The PDK used here is ASAP7 with modified .lib files: the timing, capacitance and power values were changed, while the .lef, .gds and wire RC files are unchanged. All results below are for the modified .lib, and differ from what the original PDK gives.

--- config.mk ---
export PLATFORM = asap7
export DESIGN_NAME = gpr_wb_arbiter
export DESIGN_NICKNAME = d
export VERILOG_FILES = /design/src/rtl/gpr_wb_arbiter_pkg.sv /design/src/rtl/gpr_wb_arbiter_rr.sv /design/src/rtl/gpr_wb_arbiter.sv
export SDC_FILE = /design/constraint.sdc
export NUM_CORES = 1
export LEC_CHECK = 0
export BC_NLDM_LIB_FILES = /design/modified/asap7sc7p5t_AO_RVT_FF_nldm_211120.lib /design/modified/asap7sc7p5t_INVBUF_RVT_FF_nldm_220122.lib /design/modified/asap7sc7p5t_OA_RVT_FF_nldm_211120.lib /design/modified/asap7sc7p5t_SIMPLE_RVT_FF_nldm_211120.lib /design/modified/asap7sc7p5t_SEQ_RVT_FF_nldm_220123.lib
export BUFFER_PORTS_ARGS = -buffer_cell BUFx2_ASAP7_75t_R
export CORE_MARGIN = 1
export CORE_UTILIZATION = 56
export CORNER = BC
export DETAILED_ROUTE_END_ITERATION = 10
export GPL_ROUTABILITY_DRIVEN = 0
export GPL_TIMING_DRIVEN = 0
export PLACE_DENSITY_LB_ADDON = 0.08
export SYNTH_ARGS = -nofsm -noshare
export SYNTH_HDL_FRONTEND = slang
export SYNTH_HIERARCHICAL = 1
export SYNTH_MINIMUM_KEEP_SIZE = 0
export SYNTH_SLANG_ARGS = --single-unit
--- constraint.sdc ---
# times in ps, capacitances in fF
create_clock -name clk -period 360 [get_ports clk]
set_clock_uncertainty 15 [all_clocks]
set_input_delay 90 -clock clk [delete_from_list [all_inputs] [get_ports clk]]
set_output_delay 90 -clock clk [all_outputs]
set_load 1 [all_outputs]
--- src/rtl/gpr_wb_arbiter_pkg.sv ---
// Shared constants for the GPR writeback arbiter: arbitration modes, source IDs
// and the rotation start helper used by the grant logic.
package gpr_wb_arbiter_pkg;

  localparam int WB_ARB_FIXED = 0;
  localparam int WB_ARB_RR    = 1;
  localparam int SRC_IDX_W    = 3;

  typedef enum logic [SRC_IDX_W-1:0] {
    WB_SRC_ALU  = 3'd0,
    WB_SRC_DMEM = 3'd1,
    WB_SRC_IMM  = 3'd2,
    WB_SRC_MDU  = 3'd3
  } wb_src_e;

  // First index examined by the grant search; fixed priority always starts at 0.
  function automatic int rr_start(input int ptr, input int num, input int mode);
    if (mode != WB_ARB_RR) begin
      return 0;
    end else if (ptr + 1 >= num) begin
      return 0;
    end else begin
      return ptr + 1;
    end
  endfunction

endpackage

--- src/rtl/gpr_wb_arbiter_rr.sv ---
// Combinational grant selector: picks the held request closest (in rotation
// order) to the search start; one-hot grant plus encoded index.
module gpr_wb_arbiter_rr
  import gpr_wb_arbiter_pkg::*;
#(
  parameter int NUM_SRC  = 4,
  parameter int ARB_MODE = WB_ARB_FIXED
) (
  input  logic [NUM_SRC-1:0]   req_i,
  input  logic [SRC_IDX_W-1:0] rr_ptr_i,
  output logic [NUM_SRC-1:0]   gnt_o,
  output logic [SRC_IDX_W-1:0] gnt_idx_o,
  output logic                 gnt_valid_o
);

  int   start_s;
  int   dist_s;
  int   best_s;
  int   win_s;
  logic take_s;

  always_comb begin
    start_s = rr_start(int'(rr_ptr_i), NUM_SRC, ARB_MODE);
    best_s  = NUM_SRC;
    win_s   = NUM_SRC;
    dist_s  = 0;
    take_s  = 1'b0;
    gnt_o   = '0;
    for (int i = 0; i < NUM_SRC; i++) begin
      dist_s = (i >= start_s) ? (i - start_s) : (i + NUM_SRC - start_s);
      take_s = req_i[i] && (dist_s < best_s);
      best_s = take_s ? dist_s : best_s;
      win_s  = take_s ? i : win_s;
    end
    for (int i = 0; i < NUM_SRC; i++) begin
      gnt_o[i] = (i == win_s);
    end
    gnt_valid_o = (win_s < NUM_SRC);
    gnt_idx_o   = (win_s < NUM_SRC) ? SRC_IDX_W'(win_s) : {SRC_IDX_W{1'b0}};
  end

endmodule

--- src/rtl/gpr_wb_arbiter.sv ---
// Merges NUM_SRC writeback producers onto the single GPR write port through
// 1-entry holding slots, with a registered write port and a hazard query.
module gpr_wb_arbiter
  import gpr_wb_arbiter_pkg::*;
#(
  parameter int DATA_W   = 32,
  parameter int ADDR_W   = 5,
  parameter int NUM_SRC  = 4,
  parameter int ARB_MODE = WB_ARB_FIXED
) (
  input  logic                        clk,
  input  logic                        rst,
  input  logic [NUM_SRC-1:0]          src_valid,
  output logic [NUM_SRC-1:0]          src_ready,
  input  logic [NUM_SRC*ADDR_W-1:0]   src_addr,
  input  logic [NUM_SRC*DATA_W-1:0]   src_data,
  output logic                        rf_we,
  output logic [ADDR_W-1:0]           rf_waddr,
  output logic [DATA_W-1:0]           rf_wdata,
  output logic [SRC_IDX_W-1:0]        rf_wsrc,
  output logic                        busy,
  input  logic [ADDR_W-1:0]           q_addr,
  output logic                        q_pending
);

  logic [NUM_SRC-1:0]   held_q, held_d;
  logic [ADDR_W-1:0]    slot_addr_q [NUM_SRC];
  logic [ADDR_W-1:0]    slot_addr_d [NUM_SRC];
  logic [DATA_W-1:0]    slot_data_q [NUM_SRC];
  logic [DATA_W-1:0]    slot_data_d [NUM_SRC];
  logic [SRC_IDX_W-1:0] rr_ptr_q, rr_ptr_d;
  logic                 rf_we_q, rf_we_d;
  logic [ADDR_W-1:0]    rf_waddr_q, rf_waddr_d;
  logic [DATA_W-1:0]    rf_wdata_q, rf_wdata_d;
  logic [SRC_IDX_W-1:0] rf_wsrc_q, rf_wsrc_d;

  logic [NUM_SRC-1:0]   gnt_s;
  logic [SRC_IDX_W-1:0] gnt_idx_s;
  logic                 gnt_valid_s;
  logic [NUM_SRC-1:0]   accept_s;
  logic [ADDR_W-1:0]    sel_addr_s;
  logic [DATA_W-1:0]    sel_data_s;
  logic                 hit_s;

  gpr_wb_arbiter_rr #(
    .NUM_SRC  (NUM_SRC),
    .ARB_MODE (ARB_MODE)
  ) u_arb (
    .req_i       (held_q),
    .rr_ptr_i    (rr_ptr_q),
    .gnt_o       (gnt_s),
    .gnt_idx_o   (gnt_idx_s),
    .gnt_valid_o (gnt_valid_s)
  );

  // A slot being drained by this cycle's grant can be refilled in the same cycle.
  assign src_ready = rst ? {NUM_SRC{1'b0}} : (~held_q | gnt_s);
  assign accept_s  = src_valid & src_ready;

  always_comb begin
    held_d     = held_q;
    sel_addr_s = '0;
    sel_data_s = '0;
    for (int i = 0; i < NUM_SRC; i++) begin
      sel_addr_s     = sel_addr_s | (gnt_s[i] ? slot_addr_q[i] : {ADDR_W{1'b0}});
      sel_data_s     = sel_data_s | (gnt_s[i] ? slot_data_q[i] : {DATA_W{1'b0}});
      // Writes to r0 are handshaken but never become held.
      held_d[i]      = accept_s[i] ? (src_addr[i*ADDR_W +: ADDR_W] != {ADDR_W{1'b0}})
                                   : (held_q[i] & ~gnt_s[i]);
      slot_addr_d[i] = accept_s[i] ? src_addr[i*ADDR_W +: ADDR_W] : slot_addr_q[i];
      slot_data_d[i] = accept_s[i] ? src_data[i*DATA_W +: DATA_W] : slot_data_q[i];
    end
    rf_we_d    = gnt_valid_s;
    rf_waddr_d = gnt_valid_s ? sel_addr_s : rf_waddr_q;
    rf_wdata_d = gnt_valid_s ? sel_data_s : rf_wdata_q;
    rf_wsrc_d  = gnt_valid_s ? gnt_idx_s  : rf_wsrc_q;
    rr_ptr_d   = gnt_valid_s ? gnt_idx_s  : rr_ptr_q;
  end

  always_ff @(posedge clk) begin
    if (rst) begin
      held_q     <= {NUM_SRC{1'b0}};
      rr_ptr_q   <= SRC_IDX_W'(NUM_SRC - 1);
      rf_we_q    <= 1'b0;
      rf_waddr_q <= {ADDR_W{1'b0}};
      rf_wdata_q <= {DATA_W{1'b0}};
      rf_wsrc_q  <= {SRC_IDX_W{1'b0}};
    end else begin
      held_q     <= held_d;
      rr_ptr_q   <= rr_ptr_d;
      rf_we_q    <= rf_we_d;
      rf_waddr_q <= rf_waddr_d;
      rf_wdata_q <= rf_wdata_d;
      rf_wsrc_q  <= rf_wsrc_d;
    end
  end

  // Slot payload is qualified by held_q, so it needs no reset.
  always_ff @(posedge clk) begin
    slot_addr_q <= slot_addr_d;
    slot_data_q <= slot_data_d;
  end

  always_comb begin
    hit_s = rf_we_q && (rf_waddr_q == q_addr);
    for (int i = 0; i < NUM_SRC; i++) begin
      hit_s = hit_s | (held_q[i] & (slot_addr_q[i] == q_addr));
    end
  end

  assign q_pending = (q_addr != {ADDR_W{1'b0}}) & hit_s;
  assign busy      = (|held_q) | rf_we_q;
  assign rf_we     = rf_we_q;
  assign rf_waddr  = rf_waddr_q;
  assign rf_wdata  = rf_wdata_q;
  assign rf_wsrc   = rf_wsrc_q;

endmodule

--- asap7_excerpts/config.mk ---
# From asap7/config.mk (excerpt)
# A value set with ?= is a default, which the design's own settings replace.
export DONT_USE_CELLS          = *x1p*_ASAP7* *xp*_ASAP7*
export DONT_USE_CELLS          += SDF* ICG*
export IO_PLACER_H             ?= M4
export IO_PLACER_V             ?= M5
export MIN_ROUTING_LAYER       ?= M2
export MIN_CLK_ROUTING_LAYER   ?= M4
export MAX_ROUTING_LAYER       ?= M7
--- asap7_excerpts/tech.lef ---
# From asap7/lef/asap7_tech_1x_201209.lef (excerpt)
LAYER M1
  TYPE ROUTING ;
  DIRECTION VERTICAL ;
  PITCH 0.036 ;
  WIDTH 0.018 ;
END M1
LAYER M2
  TYPE ROUTING ;
  DIRECTION HORIZONTAL ;
  WIDTH 0.018 ;
  PITCH 0.045 0.036 ;
END M2
LAYER M3
  TYPE ROUTING ;
  DIRECTION VERTICAL ;
  PITCH 0.036 ;
  WIDTH 0.018 ;
END M3
LAYER M4
  TYPE ROUTING ;
  DIRECTION HORIZONTAL ;
  PITCH 0.048 ;
  WIDTH 0.024 ;
END M4
LAYER M5
  TYPE ROUTING ;
  DIRECTION VERTICAL ;
  PITCH 0.048 ;
  WIDTH 0.024 ;
END M5
LAYER M6
  TYPE ROUTING ;
  DIRECTION HORIZONTAL ;
  PITCH 0.064 ;
  WIDTH 0.032 ;
END M6
LAYER M7
  TYPE ROUTING ;
  DIRECTION VERTICAL ;
  PITCH 0.064 ;
  WIDTH 0.032 ;
  TYPE ROUTING ;
  DIRECTION VERTICAL ;
END M7
# From asap7/lef/asap7sc7p5t_28_R_1x_220121a.lef (excerpt)
SITE asap7sc7p5t
  CLASS CORE ;
  SIZE 0.054 BY 0.270 ;
END asap7sc7p5t
--- asap7_excerpts/setRC.tcl ---
# From asap7/setRC.tcl (excerpt)
# Resistance in kohm and capacitance in fF, per um of wire. Final timing uses extracted values instead.
set_layer_rc -layer M2 -resistance 4.62311E-02 -capacitance 1.84542E-01
set_layer_rc -layer M3 -resistance 3.63251E-02 -capacitance 1.53955E-01
set_layer_rc -layer M4 -resistance 2.03083E-02 -capacitance 1.89434E-01
set_layer_rc -layer M5 -resistance 1.93005E-02 -capacitance 1.71593E-01
set_layer_rc -layer M6 -resistance 1.18619E-02 -capacitance 1.76146E-01
set_layer_rc -layer M7 -resistance 1.25311E-02 -capacitance 1.47030E-01
set_wire_rc -signal -resistance 3.23151E-02 -capacitance 1.73323E-01
set_wire_rc -clock -resistance 5.13971E-02 -capacitance 1.44549E-01
--- asap7_excerpts/modified/cells.lib ---
/* modified .lib (not the original values) */
/* Excerpt of the modified library that the flow read. Cells: for some kinds of gate, the type with
   the most total area after synthesis of the first run. Some cells of the worst setup path after
   synthesis of the first run are included. Delay tables are given for some arcs of that path, cut
   to the rows and columns near its slews and loads. Where several tables fit an arc's edges, the
   slowest sets its delay; tables that set no delay on this path are left out. The other tables are
   samples, cut to their first index points. Units and nominal conditions, the same in each file,
   are given once. Everything else is left out. */
/* /design/modified/asap7sc7p5t_AO_RVT_FF_nldm_211120.lib (modified) */
library (asap7sc7p5t_AO_RVT_FF_nldm_211120) {
  delay_model : table_lookup;
  capacitive_load_unit (1,ff);
  leakage_power_unit : "1pW";
  time_unit : "1ps";
  voltage_unit : "1V";
  nom_voltage : 0.77;
  lu_table_template (delay_template_7x7_x1) {
    variable_1 : input_net_transition;
    variable_2 : total_output_net_capacitance;
  }
  power_lut_template (power_template_7x7_x1) {
    variable_1 : input_transition_time;
    variable_2 : total_output_net_capacitance;
  }
  cell (AO21x1_ASAP7_75t_R) {
    area : 0.08748;
    leakage_power () {
      value : 35.2665;
    }
    pin (Y) {
      direction : output;
      function : "(A1 * A2) + (B)";
      internal_power () {
        related_pin : "B";
        when : "(!A1 * !A2)";
        rise_power (power_template_7x7_x1) {
          index_1 ("5, 10");
          index_2 ("0.72, 1.44, 2.88");
          values ( \
            "0.0697553, 0.0730369, 0.0758828", \
            "0.0664059, 0.0691062, 0.0720518" \
          );
        }
      }
    }
    pin (A1) {
      direction : input;
      capacitance : 0.77501;
    }
    pin (A2) {
      direction : input;
      capacitance : 0.792716;
    }
    pin (B) {
      direction : input;
      capacitance : 0.793079;
    }
  }
  cell (AOI21x1_ASAP7_75t_R) {
    area : 0.11664;
    pin (Y) {
      direction : output;
      function : "(!A1 * !B) + (!A2 * !B)";
      timing () {
        related_pin : "A2";
        timing_sense : negative_unate;
        timing_type : combinational;
        cell_rise (delay_template_7x7_x1) {
          index_1 ("5, 10, 20");
          index_2 ("0.72, 1.44");
          values ( \
            "9.24266, 11.5143", \
            "10.7061, 13.0086", \
            "12.9131, 15.5734" \
          );
        }
      }
    }
    pin (A1) {
      direction : input;
      capacitance : 1.54974;
    }
    pin (A2) {
      direction : input;
      capacitance : 1.36221;
    }
    pin (B) {
      direction : input;
      capacitance : 1.55202;
    }
  }
}
/* /design/modified/asap7sc7p5t_INVBUF_RVT_FF_nldm_220122.lib (modified) */
library (asap7sc7p5t_INVBUF_RVT_FF_nldm_211120) {
  lu_table_template (delay_template_7x7_x1) {
    variable_1 : input_net_transition;
    variable_2 : total_output_net_capacitance;
  }
  cell (BUFx12f_ASAP7_75t_R) {
    area : 0.26244;
    leakage_power () {
      value : 380.958;
    }
    pin (Y) {
      direction : output;
      function : "A";
    }
    pin (A) {
      direction : input;
      capacitance : 2.47166;
    }
  }
  cell (BUFx2_ASAP7_75t_R) {
    area : 0.0729;
    pin (Y) {
      direction : output;
      function : "A";
      timing () {
        related_pin : "A";
        timing_sense : positive_unate;
        timing_type : combinational;
        cell_rise (delay_template_7x7_x1) {
          index_1 ("5, 10, 20");
          index_2 ("5.76, 11.52");
          values ( \
            "28.8704, 40.5104", \
            "31.1782, 42.8162", \
            "35.2401, 46.8764" \
          );
        }
      }
    }
    pin (A) {
      direction : input;
      capacitance : 0.54819;
    }
  }
  cell (INVx1_ASAP7_75t_R) {
    area : 0.04374;
    leakage_power () {
      value : 14.3511;
    }
    pin (Y) {
      direction : output;
      function : "!A";
      timing () {
        related_pin : "A";
        timing_sense : negative_unate;
        timing_type : combinational;
        cell_rise (delay_template_7x7_x1) {
          index_1 ("5, 10");
          index_2 ("0.72, 1.44");
          values ( \
            "4.7877, 6.60815", \
            "6.15016, 8.15834" \
          );
        }
      }
    }
    pin (A) {
      direction : input;
      capacitance : 0.629019;
    }
  }
}
/* /design/modified/asap7sc7p5t_OA_RVT_FF_nldm_211120.lib (modified) */
library (asap7sc7p5t_OA_RVT_FF_nldm_211120) {
  lu_table_template (delay_template_7x7_x1) {
    variable_1 : input_net_transition;
    variable_2 : total_output_net_capacitance;
  }
  cell (OA211x2_ASAP7_75t_R) {
    area : 0.11664;
    leakage_power () {
      value : 45.0467;
    }
    pin (Y) {
      direction : output;
      function : "(A1 * B * C) + (A2 * B * C)";
      timing () {
        related_pin : "A1";
        timing_sense : positive_unate;
        timing_type : combinational;
        cell_rise (delay_template_7x7_x1) {
          index_1 ("5, 10");
          index_2 ("1.44, 2.88, 5.76");
          values ( \
            "33.1039, 38.0364, 46.183", \
            "35.5316, 40.3004, 48.4862" \
          );
        }
      }
    }
    pin (A1) {
      direction : input;
      capacitance : 0.579048;
    }
    pin (A2) {
      direction : input;
      capacitance : 0.610348;
    }
    pin (B) {
      direction : input;
      capacitance : 0.467608;
    }
    pin (C) {
      direction : input;
      capacitance : 0.478569;
    }
  }
}
/* /design/modified/asap7sc7p5t_SIMPLE_RVT_FF_nldm_211120.lib (modified) */
library (asap7sc7p5t_SIMPLE_RVT_FF_nldm_250407) {
  lu_table_template (delay_template_7x7) {
    variable_1 : input_net_transition;
    variable_2 : total_output_net_capacitance;
  }
  power_lut_template (power_template_7x7) {
    variable_1 : input_transition_time;
    variable_2 : total_output_net_capacitance;
  }
  cell (AND2x2_ASAP7_75t_R) {
    area : 0.08748;
    cell_leakage_power : 42.0392;
    leakage_power () {
      value : 42.0392;
    }
    pin (Y) {
      direction : output;
      function : "(A * B)";
    }
    pin (A) {
      direction : input;
      capacitance : 0.554216;
    }
    pin (B) {
      direction : input;
      capacitance : 0.565471;
    }
  }
  cell (AND4x1_ASAP7_75t_R) {
    area : 0.10206;
    pin (Y) {
      direction : output;
      function : "(A * B * C * D)";
      timing () {
        related_pin : "C";
        timing_sense : positive_unate;
        timing_type : combinational;
        cell_fall (delay_template_7x7) {
          index_1 ("5, 10, 20");
          index_2 ("0.72, 1.44, 2.88");
          values ( \
            "13.0478, 15.2543, 19.2387", \
            "14.9479, 17.1613, 21.1562", \
            "18.226, 20.4688, 24.4908" \
          );
        }
      }
    }
    pin (A) {
      direction : input;
      capacitance : 0.644438;
    }
    pin (B) {
      direction : input;
      capacitance : 0.601582;
    }
    pin (C) {
      direction : input;
      capacitance : 0.599869;
    }
    pin (D) {
      direction : input;
      capacitance : 0.617455;
    }
  }
  cell (NAND2x1_ASAP7_75t_R) {
    area : 0.08748;
    cell_leakage_power : 29.2091;
    leakage_power () {
      value : 29.2091;
    }
    pin (Y) {
      direction : output;
      function : "(!A) + (!B)";
      timing () {
        related_pin : "A";
        timing_sense : negative_unate;
        timing_type : combinational;
        cell_rise (delay_template_7x7) {
          index_1 ("5, 10");
          index_2 ("0.72, 1.44, 2.88");
          values ( \
            "11.3998, 14.3431, 20.0645", \
            "13.8092, 16.7701, 22.5304" \
          );
        }
      }
    }
    pin (A) {
      direction : input;
      capacitance : 1.25162;
    }
    pin (B) {
      direction : input;
      capacitance : 1.25344;
    }
  }
  cell (NOR2x1_ASAP7_75t_R) {
    area : 0.08748;
    cell_leakage_power : 35.3221;
    leakage_power () {
      value : 35.3221;
    }
    pin (Y) {
      direction : output;
      function : "(!A * !B)";
      timing () {
        related_pin : "A";
        timing_sense : negative_unate;
        timing_type : combinational;
        cell_rise (delay_template_7x7) {
          index_1 ("5, 10");
          index_2 ("0.72, 1.44");
          values ( \
            "7.41358, 9.47765", \
            "8.74522, 10.8752" \
          );
        }
      }
      internal_power () {
        related_pin : "B";
        rise_power (power_template_7x7) {
          index_1 ("5, 10, 20");
          index_2 ("0.72, 1.44");
          values ( \
            "0.402116, 0.411409", \
            "0.391784, 0.399491", \
            "0.389958, 0.393869" \
          );
        }
      }
    }
    pin (A) {
      direction : input;
      capacitance : 1.45985;
    }
    pin (B) {
      direction : input;
      capacitance : 1.47961;
    }
  }
  cell (OR3x1_ASAP7_75t_R) {
    area : 0.08748;
    cell_leakage_power : 28.3946;
    leakage_power () {
      value : 28.3946;
    }
    pin (Y) {
      direction : output;
      function : "(A) + (B) + (C)";
      timing () {
        related_pin : "B";
        timing_sense : positive_unate;
        timing_type : combinational;
        cell_fall (delay_template_7x7) {
          index_1 ("5, 10, 20");
          index_2 ("0.72, 1.44, 2.88");
          values ( \
            "19.7934, 22.4348, 26.8209", \
            "20.883, 23.5176, 27.8983", \
            "23.149, 25.7814, 30.1715" \
          );
        }
      }
    }
    pin (A) {
      direction : input;
      capacitance : 0.745212;
    }
    pin (B) {
      direction : input;
      capacitance : 0.699033;
    }
    pin (C) {
      direction : input;
      capacitance : 0.736746;
    }
  }
  cell (OR4x1_ASAP7_75t_R) {
    area : 0.10206;
    pin (Y) {
      direction : output;
      function : "(A) + (B) + (C) + (D)";
      timing () {
        related_pin : "A";
        timing_sense : positive_unate;
        timing_type : combinational;
        cell_fall (delay_template_7x7) {
          index_1 ("5, 10, 20, 40");
          index_2 ("0.72, 1.44, 2.88");
          values ( \
            "22.3508, 25.3119, 30.1625", \
            "23.4316, 26.3967, 31.2364", \
            "26.2174, 29.1682, 34.0029", \
            "31.2411, 34.2959, 39.2176" \
          );
        }
      }
    }
    pin (A) {
      direction : input;
      capacitance : 0.7489;
    }
    pin (B) {
      direction : input;
      capacitance : 0.699555;
    }
    pin (C) {
      direction : input;
      capacitance : 0.698061;
    }
    pin (D) {
      direction : input;
      capacitance : 0.718705;
    }
  }
  cell (TIELOx1_ASAP7_75t_R) {
    area : 0.04374;
    cell_leakage_power : 1.06099;
    leakage_power () {
      value : 1.06099;
    }
    pin (L) {
      direction : output;
      function : "0";
    }
  }
  cell (XNOR2x2_ASAP7_75t_R) {
    area : 0.16038;
    cell_leakage_power : 58.6587;
    leakage_power () {
      value : 58.6587;
    }
    pin (Y) {
      direction : output;
      function : "(A * B) + (!A * !B)";
      timing () {
        related_pin : "B";
        timing_sense : negative_unate;
        timing_type : combinational;
        when : "!A";
        cell_fall (delay_template_7x7) {
          index_1 ("10, 20, 40");
          index_2 ("1.44, 2.88");
          values ( \
            "40.9586, 45.076", \
            "43.9959, 48.1155", \
            "48.1981, 52.2798" \
          );
        }
      }
    }
    pin (A) {
      direction : input;
      capacitance : 1.07142;
    }
    pin (B) {
      direction : input;
      capacitance : 1.0042;
    }
  }
}
/* /design/modified/asap7sc7p5t_SEQ_RVT_FF_nldm_220123.lib (modified) */
library (asap7sc7p5t_SEQ_RVT_FF_nldm_220123) {
  lu_table_template (delay_template_7x7) {
    variable_1 : input_net_transition;
    variable_2 : total_output_net_capacitance;
  }
  power_lut_template (passive_power_template_7x1) {
    variable_1 : input_transition_time;
  }
  cell (DFFHQNx1_ASAP7_75t_R) {
    area : 0.2916;
    leakage_power () {
      value : 81.3769;
    }
    pin (QN) {
      direction : output;
      function : "IQN";
      timing () {
        related_pin : "CLK";
        timing_sense : non_unate;
        timing_type : rising_edge;
        cell_rise (delay_template_7x7) {
          index_1 ("5, 10, 20");
          index_2 ("0.72, 1.44, 2.88");
          values ( \
            "57.0458, 62.6757, 71.8806", \
            "59.704, 65.2666, 74.482", \
            "64.037, 69.6702, 78.8735" \
          );
        }
      }
    }
    pin (CLK) {
      direction : input;
      capacitance : 0.490689;
      internal_power () {
        when : "(!D * !QN)";
        fall_power (passive_power_template_7x1) {
          index_1 ("5, 10, 20");
          values ( \
            "0.394167, 0.390985, 0.388153" \
          );
        }
      }
    }
    pin (D) {
      direction : input;
      capacitance : 0.584069;
    }
    ff (IQN,IQNN) {
      clocked_on : "CLK";
      next_state : "!D";
    }
  }
}
# results with the modified .lib
Word level (Yosys, flattened, before mapping)

Cells that the tools add are included.

Bits in registers: 193

Magnitude comparators: 4
Equal/unequal tests: 8
Muxes and demuxes: 17
Bitwise operators: 27
Reductions and logical operators: 11

Operators with widths:

| cell                                                                          | number |
|---|---|
| 32-bit 2-to-1 mux                                                             | 7 |
| 32-bit bitwise OR                                                             | 3 |
| 3-bit by 32-bit equality test with 1-bit output, first input constant         | 2 |
| 3-bit by 32-bit less-than comparator with 1-bit output, first input constant  | 2 |
| 2-bit by 32-bit equality test with 1-bit output, first input constant         | 1 |
| 32-bit logical NOT                                                            | 1 |
| 2-bit by 32-bit less-than comparator with 1-bit output, first input constant  | 1 |
| 32-bit by 4-bit less-than comparator with 1-bit output, second input constant | 1 |
| 5-bit equality test                                                           | 5 |
| 5-bit nonzero test                                                            | 5 |
| 5-bit 2-to-1 mux                                                              | 4 |
| 5-bit bitwise OR                                                              | 3 |
| 1-bit bitwise AND                                                             | 9 |
| 1-bit bitwise OR                                                              | 5 |
| 4-bit bitwise AND                                                             | 1 |
| 1-bit logical AND                                                             | 4 |
| 1-bit 2-to-1 mux                                                              | 4 |
| 4-bit 2-to-1 mux                                                              | 1 |
| 1-bit inverter                                                                | 4 |
| 4-bit inverter                                                                | 1 |
| 4-bit bitwise OR                                                              | 1 |
| 4-bit OR reduction                                                            | 1 |
| 3-bit 2-to-1 mux                                                              | 1 |

Logic depth before layout (Yosys ltp)

Gate-level depths: netlist of the first run.

Depth in word-level cells: 15
Mapped depth: 10
Gate-level depth less buffers: 8

By module

The synthesis of the first run kept the hierarchy.

Modules (own cells, without submodules):

| module            | times used | cells an instance | area an instance (µm²) |
|---|---|---|---|
| gpr_wb_arbiter    | 1          | 981               | 126.146 |
| gpr_wb_arbiter_rr | 1          | 13                | 1.064 |

Worst setup path before layout of the first run

OpenSTA, ideal clock, no wires.

Kind: input to output
Start: in q_addr[1]
End: out q_pending
Data arrival time: 237.2 ps
Required time: 255.0 ps
Slack: 17.8 ps
Stages on the path: 6
Path buffers: 1
Cells stage by stage: BUFx2 -> XNOR2x2 -> OR4x1 -> OR3x1 -> AND4x1 -> AOI21x1

Word-level cells in the longest chain between the ends: 7
Elaborated cells between the ends (all ways): 16
Classes of those cells: eq/ne: 5; bitwise: 9; reduce/logical: 2

Ends and longest elaborated chain:

| item                                                   | line                                         | RTL |
|---|---|---|
| start: declaration                                     | gpr_wb_arbiter.sv:22                         | `input logic [ADDR_W-1:0] q_addr,` |
| 5-bit equality test, on equally long branches          | gpr_wb_arbiter.sv:107, gpr_wb_arbiter.sv:105 |  |
| 1-bit bitwise AND or 1-bit logical AND (tied branches) | gpr_wb_arbiter.sv:107, gpr_wb_arbiter.sv:105 |  |
| 1-bit bitwise OR (4 in a row)                          | gpr_wb_arbiter.sv:107                        | `hit_s = hit_s \| (held_q[i] & (slot_addr_q[i] == q_addr));` |
| 1-bit bitwise AND *                                    | gpr_wb_arbiter.sv:111                        | `assign q_pending = (q_addr != {ADDR_W{1'b0}}) & hit_s;` |
| end: declaration                                       | gpr_wb_arbiter.sv:23                         | `output logic q_pending` |

Every way passes the cells marked *; elsewhere a longest branch is shown, timed or not.

Final worst setup path of the first run

Start: reg slot_addr_q[19] (netlist bit)
End: out q_pending

Word-level cells in the longest chain between the ends: 7

Ends and longest elaborated chain:

| item                          | line                  | RTL |
|---|---|---|
| start: declaration            | gpr_wb_arbiter.sv:27  | `logic [ADDR_W-1:0] slot_addr_q [NUM_SRC];` |
| start signal: assignment      | gpr_wb_arbiter.sv:100 | `slot_addr_q <= slot_addr_d;` |
| 5-bit equality test           | gpr_wb_arbiter.sv:107 |  |
| 1-bit bitwise AND             | gpr_wb_arbiter.sv:107 |  |
| 1-bit bitwise OR (4 in a row) | gpr_wb_arbiter.sv:107 |  |
| 1-bit bitwise AND             | gpr_wb_arbiter.sv:111 |  |

Every way passes these cells.

Cells and area after synthesis of the first run, for the excerpt's cell types

Instances and area:

| cell type        | number | area (µm²) |
|---|---|---|
| DFFHQNx1         | 195    | 56.862 |
| AO21x1           | 156    | 13.647 |
| NOR2x1           | 154    | 13.472 |
| INVx1            | 201    | 8.792 |
| OA211x2          | 40     | 4.666 |
| OR3x1            | 41     | 3.587 |
| BUFx12f          | 12     | 3.149 |
| XNOR2x2          | 19     | 3.047 |
| BUFx2            | 17     | 1.239 |
| AND2x2           | 9      | 0.787 |
| OR4x1            | 7      | 0.714 |
| NAND2x1          | 3      | 0.262 |
| AOI21x1          | 1      | 0.117 |
| AND4x1           | 1      | 0.102 |
| TIELOx1          | 1      | 0.044 |
| other types (12) | 137    | 16.723 |
| total            | 994    | 127.210 |

Slew, load and delay along the worst setup path after synthesis of the first run

OpenSTA, ideal clock, no wires.

Kind: input to output
Arrival at the input port: 90.0 ps

Arc by arc:

| cell type | pins    | edges        | input transition (ps) | fanout | load capacitance (fF) | arc delay (ps) |
|---|---|---|---|---|---|---|
| BUFx2     | A to Y  | rise to rise | 0.0                   | 8      | 7.07                  | 29.2 |
| XNOR2x2   | B to Y  | rise to fall | 35.7                  | 1      | 0.75                  | 45.3 |
| OR4x1     | A to Y  | fall to fall | 12.1                  | 1      | 0.70                  | 23.9 |
| OR3x1     | B to Y  | fall to fall | 10.1                  | 1      | 0.59                  | 20.4 |
| AND4x1    | C to Y  | fall to fall | 9.1                   | 1      | 1.36                  | 16.6 |
| AOI21x1   | A2 to Y | fall to rise | 10.6                  | 1      | 1.00                  | 11.7 |

Data arrival time: 237.2 ps
Required time: 255.0 ps
Slack: 17.8 ps

# results with the modified .lib
==> impl_metrics.ini, run 1 <==
[outcome]
outcome = finished with violations
violations = negative setup slack

[detailed_routing]
wl_m4_um = 316
wl_m3_um = 1450
dr.max_layer_used = M5
drt-wirelength-per-cell_um = 2.04
m2_length_um = 1140
routed_wl_um = 3030
drcViolationCount = 0
route.vias.total = 9881
vias_per_cell = 6.63
drt-pass1-iter-count = 4
drt.antenna.violating_nets = 0
drt_iter0_markers = 231

[clock_tree]
cts_buffers = 17
clk_latency_ps = 98
cts.sinks = 193
cts.path.max_buffers = 2
root_buffer = BUFx4
h-tree-depth = 4
tritoncts = built
clk_pin_slew_worst_paths_ps = 24

[die]
die_height_um = 17.0
io-pin-count = 206
initial_core_util_pct = 56.8
die-area_um2 = 289
row_count = 55
core_um2 = 222
floorplan.die.width_um = 17.0

[synth]
synth.avg_cell_area_um2 = 0.128
netlist_instances = 986
syn-cell-area_um2 = 126
synth_warnings = 33
syn_nets = 1145

[sta]
hold_ws_ps = 6.22
rsz0062_at_grt = true
slew_headroom_pct = 79.8
fin_ws_ps = -65.0
setup_viol = 6
hold_viol = 0
final_max_slew_viol_count = 0
tightest_slew_ps = 64.5
fmax_mhz = 2350
period_share_pct = 118
fin_crit_ps = 425

[worst_setup_path]
r2r_end = rf_wdata[9]$_SDFFE_PP0P_
reg2reg_slack_ps = 32
cp-start-kind = flop
worstPathRequired_ps = 255
arrival_ps = 320
r2r_cells = 9
crit_slowest_cell = DFFHQNx1
reg2reg_from = held_q[0]$_SDFF_PP0_
worstPathCellList = XNOR2x2, OR4x1, OR3x1, AND4x1, AOI21x1, BUFx3
path_delay_family = flip-flops
max_stage_delay_ps = 81
cp_num_buf_inv = 1
worstSetupPathType = reg -> out
startpoint = slot_addr_q[19]$_DFFE_PP_
worst-path-max-fanout = 3
cp-end-kind = output port

[power]
p_int_uw = 1120
clock_power_share_pct = 34.5
power.leakage_uw = 0.0564
p_switching_uw = 711
combinationalPowerShare_pct = 29.8
p_per_area_nw_per_um2 = 11300
seqPwrFrac_pct = 35.7
switching_share_pct = 38.7
power.total_uw = 1840
ir_worst_vdd_uv = 4190

[final_layout]
layout-drive-gt1-share_pct = 39.5
mostFrequentLayoutCell = BUFx2
mostFrequentLayoutCells = BUFx2 (361), INVx1 (198), DFFHQNx1 (193), AO21x1 (154), NOR2x1 (153)
fin_nets = 1527
seq_area_um2 = 56.3
multi_input_area_um2 = 52.8
layout.cells.non_filler = 1490
n_antenna_cell = 0
nFillCells = 1130
syn_to_final_growth_pct = 29.0

[place]
dp_hpwl_um = 2160
dp.cells = 1295
io_buffer_count = 199
preCtsSetupSlack_ps = -13.6

[min_path]
hp-start = src_data[18]
worstHoldPathType = in -> reg
hold_path_end = slot_data_q[114]$_DFFE_PP_
hold_path_depth = 3

[global_route]
grt_pass1_vias = 9497
grt_first_pass_wirelength_um = 4640
grt_max_degree = 19
globalRouteTotalUtil_pct = 12.9
gr-total-overflow = 0

[flow_run]
drv_cap = 0
-- per-layer routing --
metal	up-vias	global-route usage [%]
M7	-	0
M6	0	0
M5	0	3.76
M4	137	3.55
M3	641	26.4
M2	5173	29.0
M1	3930	-
-- power groups by stage --
stage | sequential [uW] | clock, uW | combinational (uW)
CTS | 655 | 633 | 544
finish | 655 | 633 | 548
detailed placement | 676 | 0 | 492
global route | 663 | 655 | 575
global placement | 675 | 0 | 488
floorplan | 666 | 0 | 386
-- worst max-delay path by stage --
stage | end | slack [ps] | depth (start not counted)
6_report | q_pending | -65 | 6
4_1_cts | q_pending | -70 | 6
5_1_grt | q_pending | -77 | 6
3_5_place_dp | q_pending | -14 | 7
3_3_place_gp | q_pending | -14 | 7
2_1_floorplan | q_pending | 18 | 6
-- final cells by class --
| class | instances | share of cell area [%] |
|---|---|---|
| clock buffer | 20 | 2.51 |
| clock inverter | 11 | 1.50 |
| multi-input combinational | 524 | 32.4 |
| inverter | 199 | 5.36 |
| sequential | 193 | 34.6 |
| buffer | 69 | 5.21 |
| timing repair buffer | 363 | 16.4 |
| tie | 1 | 0.0269 |
| tap | 110 | 1.97 |
-- worst min-delay path, stage by stage --
cell	delay, ps
BUFx2	15
BUFx2	19
AO21x1	18
-- timing repair --
action                                 in CTS  in global routing
setup endpoints to repair                   5                  6
setup buffers                              15                  1
hold buffers                              148                  0
gates resized for setup                     7                  0
pin swaps                                   6                  6
endpoints found under the hold margin     148                  0
-- per-stage QoR --
stage                     instance area (um2)  utilization, %  TNS, ps
after floorplan                           126               -        0
after global placement                    144            64.8    -13.9
after detailed placement                  144            64.8    -13.6
after CTS                                 163            73.3     -168
after global routing                      163            73.3     -228
final                                     163            73.3     -158
-- registers in the layout, summed over array words and instances (netlist names) --
signal and count:
held_q 4, rf_waddr 5, rf_wdata 32, rf_we 1, rf_wsrc 2, rr_ptr_q 1, slot_addr_q 20, slot_data_q 128
(Power assumes the default switching activity.)
==> run 2, diff against run 1 <==
--- a/config.mk
+++ b/config.mk
@@ -8,8 +8,9 @@
 export BC_NLDM_LIB_FILES = /design/modified/asap7sc7p5t_AO_RVT_FF_nldm_211120.lib /design/modified/asap7sc7p5t_INVBUF_RVT_FF_nldm_220122.lib /design/modified/asap7sc7p5t_OA_RVT_FF_nldm_211120.lib /design/modified/asap7sc7p5t_SIMPLE_RVT_FF_nldm_211120.lib /design/modified/asap7sc7p5t_SEQ_RVT_FF_nldm_220123.lib
 export BUFFER_PORTS_ARGS = -buffer_cell BUFx2_ASAP7_75t_R
 export CORE_MARGIN = 1
-export CORE_UTILIZATION = 56
+export CORE_UTILIZATION = 60
 export CORNER = BC
+export CTS_CLUSTER_SIZE = 20
 export DETAILED_ROUTE_END_ITERATION = 10
 export GPL_ROUTABILITY_DRIVEN = 0
 export GPL_TIMING_DRIVEN = 0
==> constraint.sdc (replaced) <==
# times in ps, capacitances in fF
create_clock -name clk -period 500 [get_ports clk]
set_clock_uncertainty 15 [all_clocks]
set_input_delay 125 -clock clk [delete_from_list [all_inputs] [get_ports clk]]
set_output_delay 125 -clock clk [all_outputs]
set_load 1 [all_outputs]
# results with the modified .lib
==> impl_metrics.ini, run 2 (synthesis results as in run 1) <==
[die]
floorplan.die.width_um = 16.5
die-area_um2 = 272
core_um2 = 207
die_height_um = 16.5
io-pin-count = 206
initial_core_util_pct = 60.9
row_count = 53

[worst_setup_path]
cp-start-kind = flop
path_delay_family = flip-flops
worstPathCellList = XNOR2x2, OR4x1, OR3x1, AND4x1, AOI21x1, BUFx2
worstPathRequired_ps = 360
reg2reg_slack_ps = 159
worstSetupPathType = reg -> out
cp_num_buf_inv = 1
crit_slowest_cell = DFFHQNx1
r2r_cells = 8
max_stage_delay_ps = 84
worst-path-max-fanout = 3
cp-end-kind = output port
arrival_ps = 334
crit_cells = 6

[final_layout]
syn_to_final_growth_pct = 19.1
mostFrequentLayoutCell = BUFx2
n_antenna_cell = 0
largest_register_ffs = 128
mostFrequentLayoutCells = BUFx2 (218), INVx1 (199), DFFHQNx1 (193), NOR2x1 (154), AO21x1 (154)
layout.cells.non_filler = 1323
layout-drive-gt1-share_pct = 31.2
fin_nets = 1363
top_register = slot_data_q

[clock_tree]
root_buffer = BUFx4
clk_pin_slew_worst_paths_ps = 23
cts_setup_buffers = 0
tritoncts = built
cts.sinks = 193
clk_latency_ps = 98
cts.path.max_buffers = 2
cts_buffers = 17
h-tree-depth = 4
cts.repair.resized = 0
cts_hold_buffers = 0

[place]
dp_hpwl_um = 2120
dp.cells = 1291
io_buffer_count = 199

[global_route]
gr-total-overflow = 0
grt_pass1_vias = 8603
grt_first_pass_wirelength_um = 4270
grt_max_degree = 19
globalRouteTotalUtil_pct = 12.8

[detailed_routing]
drcViolationCount = 0
drt-pass1-iter-count = 4
vias_per_cell = 6.86
drt_iter0_markers = 208
route.vias.total = 9074
routed_wl_um = 2850
drt-wirelength-per-cell_um = 2.15
drt.antenna.violating_nets = 0

[sta]
rsz0062_at_grt = false
hold_viol = 0
fmax_mhz = 2110
slew_headroom_pct = 78.1
fin_setup_tns_ps = 0
hold_ws_ps = 22.0
tightest_slew_ps = 70.1
fin_crit_ps = 474
setup_viol = 0
final_max_slew_viol_count = 0
period_share_pct = 94.7

[power]
p_switching_uw = 501
seqPwrFrac_pct = 36.9
p_per_area_nw_per_um2 = 8580
p_int_uw = 788
clock_power_share_pct = 35.4
ir_worst_vdd_uv = 3020
power.leakage_uw = 0.0506
switching_share_pct = 38.9
combinationalPowerShare_pct = 27.7

[min_path]
hold_path_depth = 2
worstHoldPathType = in -> reg

[outcome]
outcome = finished, final reports clean

[flow_run]
drv_cap = 0
run 2: per-layer routing:
layer / GRT usage, % / routed length [um] / up-vias
M4: 4.72 / 383 / 135
M1: - / - / 3603
M3: 24.8 / 1280 / 645
M5: 3.89 / 143 / 0
M2: 29.3 / 1040 / 4691
M6: 0 / 0 / 0
M7: 0 / 0 / -
run 2: worst register-to-register path, stage delays in order, from the launching register on:
cell and delay, ps:
DFFHQNx1 84, INVx1 30, NOR2x2 17, AND3x1 24
BUFx6f 30, BUFx3 36, AO22x1 33, OR3x1 22
OA211x2 46
run 2: worst paths after layout:
kind | start | end
setup / recovery | slot_addr_q[14]$_DFFE_PP_ | q_pending
hold / removal | src_data[105] | slot_data_q[9]$_DFFE_PP_
setup reg to reg | held_q[1]$_SDFF_PP0_ | rf_wdata[17]$_SDFFE_PP0P_
hold reg to reg | slot_data_q[47]$_DFFE_PP_ | slot_data_q[47]$_DFFE_PP_
run 2: cell type report:
type / instances / area (um2)
inverters: 199 / 8.70
multi-input cells: 524 / 52.7
fillers: 1142 / 56.8
flip-flops and latches: 193 / 56.3
clock buffers: 21 / 4.16
clock inverters: 11 / 2.30
repair buffers: 199 / 14.5
tie cells: 1 / 0.0437
well taps: 106 / 3.09
plain buffers: 69 / 8.47
run 2: stage by stage:
| step | setup slack, ps | power (uW) | cell area (um2) | util (%) |
|---|---|---|---|---|
| finish | 26.5 | 1290 | 150 | 72.6 |
| global placement | 56.2 | 837 | 144 | 69.4 |
| CTS | 26.4 | 1290 | 150 | 72.6 |
| global route | 16.8 | 1330 | 150 | 72.6 |
| floorplan | 87.8 | 757 | 126 | - |
| detailed placement | 57.5 | 841 | 144 | 69.4 |
run 2: power groups by stage:
stage	Sequential (uW)	Combinational (uW)	Clock, uW
floorplan	480	278	0
global placement	486	351	0
detailed placement	486	354	0
CTS	476	357	457
global route	482	375	475
finish	476	357	456
==> run 3, diff against run 2 <==
--- a/config.mk
+++ b/config.mk
@@ -13,7 +13,7 @@
 export CTS_CLUSTER_SIZE = 20
 export DETAILED_ROUTE_END_ITERATION = 10
 export GPL_ROUTABILITY_DRIVEN = 0
-export GPL_TIMING_DRIVEN = 0
+export GPL_TIMING_DRIVEN = 1
 export PLACE_DENSITY_LB_ADDON = 0.08
 export SYNTH_ARGS = -nofsm -noshare
 export SYNTH_HDL_FRONTEND = slang
# results with the modified .lib
==> impl_metrics.ini, run 3 (synthesis results as in run 1) <==
[final_layout]
largest_register_ffs = 128
top_register = slot_data_q
nFillCells = 1134
n_antenna_cell = 0
mostFrequentLayoutCells = BUFx2 (206), INVx1 (199), DFFHQNx1 (193), NOR2x1 (154), AO21x1 (154)
fin_nets = 1314
design_area_um2 = 144
layout-drive-gt1-share_pct = 28.3
syn_to_final_growth_pct = 14.3
mostFrequentLayoutCell = BUFx2

[place]
dp_hpwl_um = 1780
placed_cell_area_um2 = 137
io_buffer_count = 205

[die]
floorplan.die.width_um = 16.5
die_height_um = 16.5
initial_core_util_pct = 60.9
io-pin-count = 206
row_count = 53
die-area_um2 = 272
core_um2 = 207

[sta]
fin_setup_tns_ps = 0
rsz0062_at_grt = false
setup_viol = 0
fin_crit_ps = 474
final_max_slew_viol_count = 0
hold_viol = 0
period_share_pct = 94.9
slew_headroom_pct = 29.1
tightest_slew_ps = 227
fmax_mhz = 2110

[power]
power.leakage_uw = 0.0461
ir_worst_vdd_uv = 3580
p_per_area_nw_per_um2 = 8820

[clock_tree]
cts_setup_buffers = 0
clk_latency_ps = 98
cts_hold_buffers = 0
root_buffer = BUFx4
h-tree-depth = 4
cts_buffers = 17
clk_pin_slew_worst_paths_ps = 23
cts.repair.resized = 0
tritoncts = built
cts.path.max_buffers = 2
cts.sinks = 193

[flow_run]
drv_cap = 0

[worst_setup_path]
worst-path-max-fanout = 3
arrival_ps = 334
reg2reg_slack_ps = 135
worstPathRequired_ps = 360
cp-start-kind = flop
cp-end-kind = output port
worstSetupPathType = reg -> out

[detailed_routing]
drt-wirelength-per-cell_um = 2.02
drcViolationCount = 0
drt-pass1-iter-count = 4
route.vias.total = 8656
routed_wl_um = 2570
vias_per_cell = 6.79
drt.antenna.violating_nets = 0
drt_iter0_markers = 196

[min_path]
worstHoldPathType = in -> reg

[global_route]
grt_max_degree = 75
gr-total-overflow = 0
grt_first_pass_wirelength_um = 3960
grt_pass1_vias = 8209
globalRouteTotalUtil_pct = 11.6

[outcome]
outcome = finished, final reports clean
==> run 3: area by class of cell <==
class | count | area (um2) | share of cell area, %
Sequential cell | 193 | 56.3 | 39.0
Multi-Input combinational cell | 524 | 52.7 | 36.5
Timing Repair Buffer | 219 | 16.6 | 11.5
Inverter | 199 | 8.70 | 6.04
Clock buffer | 20 | 3.99 | 2.77
Tap cell | 106 | 3.09 | 2.14
Clock inverter | 12 | 2.83 | 1.96
Tie cell | 1 | 0.0437 | 0.0303
==> run 3: stage by stage <==
stage	hold slack (ps)	total power, uW	utilization [%]	setup slack (ps)	instances
4_1_cts	20.4	1270	69.6	24.4	1274
5_1_grt	16.0	1310	69.6	15.2	1274
2_1_floorplan	59.5	757	-	87.8	986
3_5_place_dp	61.7	820	66.3	54.0	1242
6_report	22.2	1270	69.6	25.7	1274
3_3_place_gp	61.3	817	66.3	54.3	1242
==> run 3: final timing paths <==
kind / startpoint / endpoint / depth (start not counted)
worst max-delay path: slot_addr_q[9]$_DFFE_PP_ / q_pending / 6
worst min-delay path: src_data[41] / slot_data_q[73]$_DFFE_PP_ / 2
worst max register to register: held_q[1]$_SDFF_PP0_ / slot_data_q[17]$_DFFE_PP_ / 9
worst min register to register: slot_data_q[88]$_DFFE_PP_ / slot_data_q[88]$_DFFE_PP_ / 2
==> run 3: metal layers <==
metal | vias up | wire length [um] | part of all wire [%] | track usage (%)
M7 | - | 0 | 0 | 0
M6 | 0 | 0 | 0 | 0
M5 | 0 | 125 | 4.9 | 3.68
M4 | 129 | 326 | 13 | 4.21
M3 | 554 | 1150 | 44 | 21.8
M2 | 4468 | 977 | 38 | 27.4
M1 | 3505 | - | - | -
==> run 3: worst max-delay path, stage by stage (launching register included) <==
cell and delay [ps]:
DFFHQNx1 85, XNOR2x2 51, OR4x1 26, OR4x1 27, AND4x1 16, AOI21x1 11, BUFx2 22
==> run 3: report_power, final <==
group | total (uW) | leakage, uW | internal (uW) | switching, uW
clock | 461 | 0.00337 | 219 | 241
combinational | 334 | 0.0263 | 160 | 174
sequential | 477 | 0.0164 | 393 | 83.6
